==> config.mk <==
export PLATFORM = ihp-sg13g2
export DESIGN_NAME = nes_pad_reader
export DESIGN_NICKNAME = d
export VERILOG_FILES = /design/src/rtl/nes_pad_reader.sv
export SDC_FILE = /design/constraint.sdc
export NUM_CORES = 1
export LEC_CHECK = 0
export BUFFER_PORTS_ARGS = -buffer_cell sg13g2_buf_2
export CELL_PAD_IN_SITES_DETAIL_PLACEMENT = 0
export CELL_PAD_IN_SITES_GLOBAL_PLACEMENT = 2
export CORE_AREA = 20 20 118 121
export DETAILED_ROUTE_END_ITERATION = 10
export DIE_AREA = 0 0 138 141
export PLACE_DENSITY_LB_ADDON = 0.3
export SLEW_MARGIN = 20
export SYNTH_ARGS = -nofsm -noshare
export SYNTH_HDL_FRONTEND = slang
export SYNTH_SLANG_ARGS = --single-unit
==> constraint.sdc <==
create_clock -name clk -period 1.2 [get_ports clk]
set_input_delay 0.24 -clock clk [delete_from_list [all_inputs] [get_ports clk]]
set_output_delay 0.24 -clock clk [all_outputs]
set_load 0.01 [all_outputs]
==> src/rtl/nes_pad_reader.sv <==
// nes_pad_reader: polls an NES pad over latch/clk/data and presents registered active-high button levels.
// Ports: clk, rst_n (async active-low); pad_data in (active-low serial); pad_latch, pad_clk out;
//   A, B, select, start, up, down, left, right out (1 = pressed); buttons_valid out (1-cycle commit pulse).
// Define PAD_SOCD_EN to cancel opposing directions (up+down, left+right) at commit.
module nes_pad_reader #(
  parameter int CLK_DIV    = 4,
  parameter int POLL_TICKS = 1024
) (
  input  logic clk,
  input  logic rst_n,
  input  logic pad_data,
  output logic pad_latch,
  output logic pad_clk,
  output logic A,
  output logic B,
  output logic select,
  output logic start,
  output logic up,
  output logic down,
  output logic left,
  output logic right,
  output logic buttons_valid
);
  localparam int DW = $clog2(CLK_DIV);
  localparam int PW = $clog2(POLL_TICKS + 1);
  typedef enum logic [2:0] {S_WAIT, S_LATCH, S_SHIFT_LO, S_SHIFT_HI, S_COMMIT} state_t;
  state_t        state;
  logic [1:0]    sync;
  logic [DW-1:0] div_cnt;
  logic [PW-1:0] poll_cnt;
  logic [2:0]    bit_idx;
  logic          latch_tick;
  logic [7:0]    shift;
  logic [7:0]    pressed;
  logic [7:0]    btn_next;
  logic          tick;
  logic          pad_s;
  assign pad_s   = sync[1];
  assign tick    = div_cnt == DW'(CLK_DIV - 1);
  assign pressed = ~{pad_s, shift[6:0]};
`ifdef PAD_SOCD_EN
  assign btn_next = pressed & ~{{2{pressed[7] & pressed[6]}}, {2{pressed[5] & pressed[4]}}, 4'b0};
`else
  assign btn_next = pressed;
`endif
  always_ff @(posedge clk or negedge rst_n) begin
    if (!rst_n) begin
      state         <= S_WAIT;
      sync          <= 2'b11;
      div_cnt       <= '0;
      poll_cnt      <= '0;
      bit_idx       <= '0;
      latch_tick    <= 1'b0;
      shift         <= '1;
      pad_latch     <= 1'b0;
      pad_clk       <= 1'b0;
      buttons_valid <= 1'b0;
      {right, left, down, up, start, select, B, A} <= '0;
    end else begin
      sync          <= {sync[0], pad_data};
      buttons_valid <= 1'b0;
      // COMMIT adds one cycle; freezing the divider keeps the poll period fixed.
      if (state != S_COMMIT) div_cnt <= tick ? '0 : div_cnt + 1'b1;
      case (state)
        S_WAIT: if (tick) begin
          poll_cnt <= (poll_cnt == PW'(POLL_TICKS - 1)) ? '0 : poll_cnt + 1'b1;
          if (poll_cnt == PW'(POLL_TICKS - 1)) begin
            state     <= S_LATCH;
            pad_latch <= 1'b1;
          end
        end
        S_LATCH: if (tick) begin
          latch_tick <= ~latch_tick;
          if (latch_tick) begin
            state     <= S_SHIFT_LO;
            pad_latch <= 1'b0;
            bit_idx   <= '0;
          end
        end
        S_SHIFT_LO: if (tick) begin
          shift[bit_idx] <= pad_s;
          if (bit_idx == 3'd7) begin
            state         <= S_COMMIT;
            buttons_valid <= 1'b1;
            {right, left, down, up, start, select, B, A} <= btn_next;
          end else begin
            state   <= S_SHIFT_HI;
            pad_clk <= 1'b1;
          end
        end
        S_SHIFT_HI: if (tick) begin
          state   <= S_SHIFT_LO;
          pad_clk <= 1'b0;
          bit_idx <= bit_idx + 1'b1;
        end
        default: state <= S_WAIT;
      endcase
    end
  end
endmodule

==> impl_metrics.yaml, run 1 <==
outcome:
  outcome: "completed"
layout:
  antenna_cells: 0
  nNetsFinal: 196
  final_layout_size_suffix_gt1_share_pct: 14.7
  layoutNonFillerInstCount: 191
  area_growth_syn_to_layout_pct: 10.3
clock_network:
  ctsResizeCount: 0
  cts.sinks: 40
  cts_made_buffers: 9
  cts_tree: "done"
  clock_latency_ps: 220
  postCtsSetupRepairBufs: 0
  cts.clk_slew.worst_paths_ps: 40
  clk_path_buf_depth: 2
  cts_max_level: 3
  cts_root_buf: "buf_4"
timing:
  hold_violations: 0
  slew_violations: 0
  skew_ps: 5.01
  min_period_over_period_pct: 93.3
  rsz0062_at_grt: "yes"
  timing.fmax_ghz: 0.894
  maxSlewHeadroom_pct: 90.5
  hold_ws_ps: 124
  setup-violations-final: 0
  drv_fanout: 0
  fin_crit_ps: 1120
  worst_pin_slew_ps: 237
  fin_ws_ps: 80.8
worst_setup_path:
  cp_max_fo: 7
  rr_startpoint: "state[2]"
  r2r-end: "shift[1]"
  ff2ff_setup_slack_ps: 80
  ff2ff_path_depth: 5
  worstSetupPathType: "reg2reg"
  required_ps: 1300
  startpoint_type: "register"
  endpoint_kind: "register"
  cp.arrival_ps: 1220
worst_hold_path:
  hold_class: "in2reg"
  worstHoldStart: "pad_data"
  whs_path_depth: 2
  min_to: "sync[0]"
drt:
  postRouteAntennaNets: 0
  drc: 0
  route.vias.total: 1187
  routed_wl_mm: 4.68
  wl_per_cell_um: 24.5
  first_iter_violations: 43
  vias_per_cell: 6.21
  drt_first_pass_iters: 4
pwr:
  power_density_nw_per_um2: 654
  leakagePower_nw: 390
  peakVddDrop_uv: 4330
synth:
  synth_ff_type: "dfrbpq_1"
  synth_seq_cells: 40
  netlist_area_um2: 3270
  yosys-top-cells-area: "dfrbpq_1, mux2_1, xnor2_1, nand2_1, nand3_1"
  postSynthCellCount: 154
  synth_area_per_cell_um2: 21.3
  syn-num-nets: 157
  synth_seq_area_share_pct: 59.8
  synth.distinct_cells: 30
  synth.most_common_cell: "dfrbpq_1"
  ys_top_cells_by_count: "dfrbpq_1, mux2_1, nand2_1"
  yosysWarnings: 1
  synth_top_area_share_pct: 59.8
  yosys.area.top_type: "dfrbpq_1"
placement:
  pre_cts_slack_ps: 93.7
  hpwl_mm: 3.61
  gp_congestion: 0.497
  dp_cells: 182
  numPortBuffers: 13
global_route:
  grt_overflow: 0
  grt_pass1_vias: 1270
  grt_pass1_wl_mm: 7.75
  grt_max_degree: 9
  grt_usage_pct: 3.68
  grt_antenna_before_repair: 0
floorplanning:
  nWellTaps: 0
  die-width_um: 138
  dieArea_um2: 19500
  io_pins: 14
  start_util_pct: 34.2
  die_y_um: 141
  rows: 26
  core_area_um2: 9580
job:
  drv_cap: 0
## metrics by stage
step / util [%] / setup TNS, ps / power (mW) / area [um^2]
floorplan: - / 0 / 1.81 / 3270
global placement: 36.4 / 0 / 1.84 / 3480
detailed placement: 36.4 / 0 / 1.84 / 3480
CTS: 37.7 / 0 / 2.38 / 3610
global route: 37.7 / -55.9 / 2.43 / 3610
finish: 37.7 / 0 / 2.36 / 3610
## metal layers
| metal | vias to the layer above | routed length (um) | track usage, % | share of wire [%] |
|---|---|---|---|---|
| Metal2 | 537 | 2600 | 9.49 | 56 |
| Metal3 | 4 | 2070 | 5.72 | 44 |
| Metal5 | - | 0 | 0 | 0 |
| Metal4 | 0 | 13 | 0 | 0.28 |
| Metal1 | 646 | - | - | - |
## worst max path at each step
| stage | endpoint | startpoint | cells after the start | slack, ps |
|---|---|---|---|---|
| 2_1_floorplan | right | state[2] | 6 | 140 |
| 3_3_place_gp | shift[1] | state[2] | 5 | 130 |
| 3_5_place_dp | shift[1] | state[2] | 5 | 90 |
| 4_1_cts | shift[1] | state[2] | 5 | 90 |
| 5_1_grt | shift[2] | state[2] | 5 | -20 |
| 6_report | shift[1] | state[2] | 5 | 80 |
## worst max-delay path, cell delays in order (launching register included)
cell	delay, ps
dfrbpq_1	220
nand3b_1	130
or2_1	140
buf_1	130
nor4_1	180
mux2_1	190
## cell usage in the layout (no fill, tap or decap), types with 6 or more instances in the layout
| cell | instances |
|---|---|
| a21oi_1 | 6 |
| buf_1 | 19 |
| o21ai_1 | 6 |
| xnor2_1 | 9 |
| nand2_1 | 11 |
| nand3_1 | 7 |
| and2_1 | 6 |
| buf_2 | 15 |
| dfrbpq_1 | 40 |
| buf_4 | 9 |
| mux2_1 | 16 |
## where the power goes
part,internal (mW),switching (mW)
Sequential,1.79,0.00253
Clock,0.274,0.272
Combinational,0.00765,0.0188
Total,2.07,0.293
## cell families (layout without fill, tap and decap cells)
family	Yosys count	after routing	synth area share, %
mux	16	16	8.86
flops	40	40	59.8
buf+inv	13	50	4.32
compound gates	15	15	4.49
xor+xnor	12	12	5.32
simple gates	58	58	17.2
## repair_timing
action	4_1_cts	5_1_grt
setup endpoints to repair	0	4
endpoints found under the hold margin	0	0
hold buffers	0	0
## layout make-up
type                            count  area (um^2)
Sequential cell                    40         1960
Inverter                            5         27.2
Multi-Input combinational cell    101         1170
Fill cell                         597         5960
Clock buffer                        9          131
Timing Repair Buffer               36          321
## flip-flops by register name, summed over array words and instances, names as in the netlist, 2 cells and up
name / flops
poll_cnt: 11
shift: 7
bit_idx: 3
state: 3
div_cnt: 2
sync: 2
No activity file was read; power rests on OpenSTA's default activity.
==> run 2, diff against run 1 <==
Settings changed: CELL_PAD_IN_SITES_DETAIL_PLACEMENT 0 to 1, CELL_PAD_IN_SITES_GLOBAL_PLACEMENT 2 to 1.
==> run 2 against run 1 <==
Against the previous run:
- clock skew about the same
- critical path type unchanged
- clock power up 2%
- fmax up 0.95%
- sequential cell count unchanged
- cell count down 2.1%
- non-clock buffer count down 4
- setup slack better by 11 ps
- register-to-register slack about the same
- critical path depth unchanged
- sequential share of layout area up 0.77 points
- die area unchanged
- core utilization down 0.53 points
==> impl_metrics.yaml, run 2 (synthesized netlist as in run 1, its figures left out) <==
pwr:
  leakagePower_nw: 377
  power_density_nw_per_um2: 665
  power_mw: 2.37
  peakVddDrop_uv: 6990
floorplanning:
  start_util_pct: 34.2
  die_y_um: 141
  rows: 26
  nWellTaps: 0
  core_area_um2: 9580
  die-width_um: 138
  dieArea_um2: 19500
  io_pins: 14
clock_network:
  cts_tree: "done"
  cts.clk_slew.worst_paths_ps: 40
  clk_path_buf_depth: 2
  cts_max_level: 3
  clock_latency_ps: 220
  postCtsSetupRepairBufs: 0
  cts.sinks: 40
  cts_made_buffers: 9
  cts_root_buf: "buf_4"
timing:
  timing.fmax_ghz: 0.902
  skew_ps: 4.74
  hold_violations: 0
  setup-violations-final: 0
  drv_fanout: 0
  setup_tns_ps: 0
  maxSlewHeadroom_pct: 90.5
  worst_pin_slew_ps: 237
  min_period_over_period_pct: 92.4
  rsz0062_at_grt: "no"
  slew_violations: 0
  fin_crit_ps: 1110
placement:
  gp_congestion: 0.499
  numPortBuffers: 13
  hpwl_mm: 3.73
layout:
  nNetsFinal: 192
  final_layout_size_suffix_gt1_share_pct: 15.5
  fill_cells: 644
  final_cell_mix: "dfrbpq_1, mux2_1, buf_2"
  largest_reg_flops: 11
  regArea_um2: 1960
  multiInputGateArea_um2: 1180
  area_growth_syn_to_layout_pct: 8.75
  top_register: "poll_cnt"
  reg.largest.list: "poll_cnt (11), shift (7)"
  mostFrequentLayoutCell: "dfrbpq_1"
  utilization_pct: 37.2
  antenna_cells: 0
worst_setup_path:
  cpMaxStageDelayCell: "and4_1"
  path_buf_inv: 1
  startpoint_type: "register"
  required_ps: 1310
  endpoint_kind: "register"
  cp_max_fo: 8
  cpPeakStageDelay_ps: 290
  critical-path-top-delay-family: "simple AND/OR/NAND/NOR gates"
  ff2ff_setup_slack_ps: 90
  path_cells: "and2_1 > and4_1 > buf_1 > nand2_1 > xnor2_1"
  cp.arrival_ps: 1210
  worstSetupPathType: "reg2reg"
drt:
  drc: 0
  vias_per_cell: 6.22
  postRouteAntennaNets: 0
  routed_wl_mm: 4.95
  drt_first_pass_iters: 4
  first_iter_violations: 63
  wl_per_cell_um: 26.4
  route.vias.total: 1163
global_route:
  grt_max_degree: 9
  grt_overflow: 0
  grt_antenna_before_repair: 0
  grt_pass1_wl_mm: 8.20
  grt_pass1_vias: 1292
  grt_usage_pct: 3.87
job:
  drv_cap: 0
outcome:
  outcome: "completed"
worst_hold_path:
  hold_class: "in2reg"
==> run 2: path summary, 6_finish.rpt <==
check                      startpoint          end  cells after the start
max reg2reg                div_cnt[1]  poll_cnt[2]                      5
min reg2reg                   sync[0]      sync[1]                      0
max                        div_cnt[1]  poll_cnt[2]                      5
min in group asynchronous       rst_n   latch_tick                      1
max in group asynchronous       rst_n   div_cnt[0]                      2
min                          pad_data      sync[0]                      2
==> run 2: power breakdown <==
group / switching, mW / internal, mW
Clock: 0.281 / 0.275
Sequential: 0.00242 / 1.79
Combinational: 0.0181 / 0.00463
Total: 0.301 / 2.07
==> run 2: cell type report <==
type,count,area share (%)
Sequential cell,40,55.0
Multi-Input combinational cell,101,33.0
Clock buffer,9,3.67
Inverter,5,0.764
Timing Repair Buffer,32,7.54
==> run 2: metrics by stage <==
step	worst slack, ps	std cells	hold WS [ps]	cell area, um^2
finish	91.4	187	125	3560
global route	22.9	187	109	3560
CTS	64.1	187	116	3560
detailed placement	73.2	178	192	3430
global placement	107	178	185	3430
floorplan	140	154	184	3270
==> run 2: layer usage <==
metal   wire length, um  track usage (%)  vias up
Metal3             2130             5.65        4
Metal5                0                0        -
Metal4               84                0        0
Metal1                -                -      638
Metal2             2740             10.5      521
==> run 2: repair_timing <==
| item | in CTS | in global routing |
|---|---|---|
| hold endpoints to repair | 0 | 0 |
| gates resized for setup | 0 | 3 |
| hold buffers | 0 | 0 |
| endpoints found under the setup margin | 0 | 8 |
==> run 3, diff against run 2 <==
Settings changed: BUFFER_PORTS_ARGS -buffer_cell sg13g2_buf_2 to default, CTS_CLUSTER_DIAMETER from default to 50, DONT_BUFFER_PORTS from default to 1.
==> run 3 against run 2 <==
Against the previous run:
- via count fell by 3.7%
- sequential share of layout area up 2.0 points
- die area unchanged
- register-to-register slack got worse by 30 ps
- cell area down 3.5%
- total power down 0.45%
- hold slack lost 63 ps
- sequential cell count unchanged
- largest power group unchanged
- wire length is 3.5% lower
- global-route usage shrank 0.20 points
==> impl_metrics.yaml, run 3 (synthesized netlist as in run 1, its figures left out) <==
worst_setup_path:
  ff2ff_path_depth: 5
  worstSetupPathType: "reg2reg"
  required_ps: 1310
  rr_startpoint: "state[2]"
  startpoint_type: "register"
  cp.arrival_ps: 1250
  cp_max_fo: 7
  crit_path_end: "shift[4]"
  startpoint: "state[2]"
  r2r-end: "shift[4]"
  ff2ff_setup_slack_ps: 70
  endpoint_kind: "register"
timing:
  fin_crit_ps: 1130
  min_period_over_period_pct: 94.5
  setup_tns_ps: 0
  slew_violations: 0
  maxSlewHeadroom_pct: 92.9
  setup-violations-final: 0
  worst_pin_slew_ps: 178
  drv_fanout: 0
  hold_ws_ps: 61.7
  skew_ps: 7.08
  fin_ws_ps: 66.3
  timing.fmax_ghz: 0.882
  hold_violations: 0
  rsz0062_at_grt: "yes"
drt:
  vias_per_cell: 6.51
  route.vias.total: 1120
  first_iter_violations: 64
  postRouteAntennaNets: 0
  routed_wl_mm: 4.77
  wl_per_cell_um: 27.8
  drt_first_pass_iters: 4
  drc: 0
global_route:
  grt_pass1_vias: 1171
  grt_max_degree: 41
  grt_antenna_before_repair: 0
  grt_pass1_wl_mm: 7.69
  grt_overflow: 0
  grt_usage_pct: 3.67
placement:
  dp_cells: 163
  numPortBuffers: 0
  pre_cts_slack_ps: 78.3
  hpwl_mm: 3.36
  gp_congestion: 0.506
layout:
  mostFrequentLayoutCell: "dfrbpq_1"
  area_growth_syn_to_layout_pct: 4.99
  largest_reg_flops: 11
  final_layout_size_suffix_gt1_share_pct: 8.14
  layoutNonFillerInstCount: 172
  final_cell_mix: "dfrbpq_1, mux2_1, buf_1"
  fill_cells: 646
  multiInputGateArea_um2: 1200
  utilization_pct: 35.9
  top_register: "poll_cnt"
  nNetsFinal: 177
  reg.largest.list: "poll_cnt (11), shift (7)"
  antenna_cells: 0
  regArea_um2: 1960
pwr:
  peakVddDrop_uv: 2780
  leakagePower_nw: 382
  power_density_nw_per_um2: 685
floorplanning:
  start_util_pct: 34.2
  nWellTaps: 0
  io_pins: 14
  die_y_um: 141
  rows: 26
  dieArea_um2: 19500
  core_area_um2: 9580
  die-width_um: 138
job:
  drv_cap: 0
outcome:
  outcome: "completed"
clock_network:
  cts_made_buffers: 9
  cts_max_level: 3
  holdBufCountCts: 0
  cts_tree: "done"
  cts.sinks: 40
  cts_root_buf: "buf_4"
  clk_path_buf_depth: 2
  clock_latency_ps: 230
  cts.clk_slew.worst_paths_ps: 50
worst_hold_path:
  hold_class: "in2reg"
[run 3: critical path: stages (launching register included)]
cell	delay [ps]
dfrbpq_1	220
nand3b_1	140
or2_1	140
buf_1	140
nor4_1	180
mux2_1	190
[run 3: worst min path at each step]
stage	start	endpoint	slack, ps	cells after the start
after global placement	sync[0]	sync[1]	210	0
after global routing	pad_data	sync[0]	40	1
after CTS	pad_data	sync[0]	50	1
after detailed placement	sync[0]	sync[1]	200	0
final	pad_data	sync[0]	60	1
after floorplan	sync[0]	sync[1]	180	0
[run 3: metrics by stage]
step | area [um^2] | power, mW
after CTS | 3420 | 2.38
after global placement | 3290 | 1.81
final | 3440 | 2.36
after floorplan | 3270 | 1.81
after global routing | 3440 | 2.43
after detailed placement | 3290 | 1.81
[run 3: repair_timing]
item                                   CTS  global route
setup endpoints to repair                0             2
setup buffers                            0             0
resized for setup                        0             2
endpoints found under the hold margin    0             0
[run 3: final cells by class]
cell class	count	share of cell area, %
timing repair buffer	17	3.64
clock buffer	9	3.80
sequential	40	57.0
inverter	5	0.792
multi-input combinational	101	34.8
[run 3: where the power goes]
group	internal (mW)	switching, mW	total (mW)
Clock	0.275	0.291	0.566
Sequential	1.79	0.00246	1.79
Combinational	0.000133	0.000175	0.000324
[run 3: metal layers]
metal	share of wire, %	vias to the layer above	global-route usage (%)	wire, um
Metal1	-	608	-	-
Metal2	56	501	9.81	2670
Metal3	43	11	5.47	2070
Metal4	0.84	0	0	40
Metal5	0	-	0	0
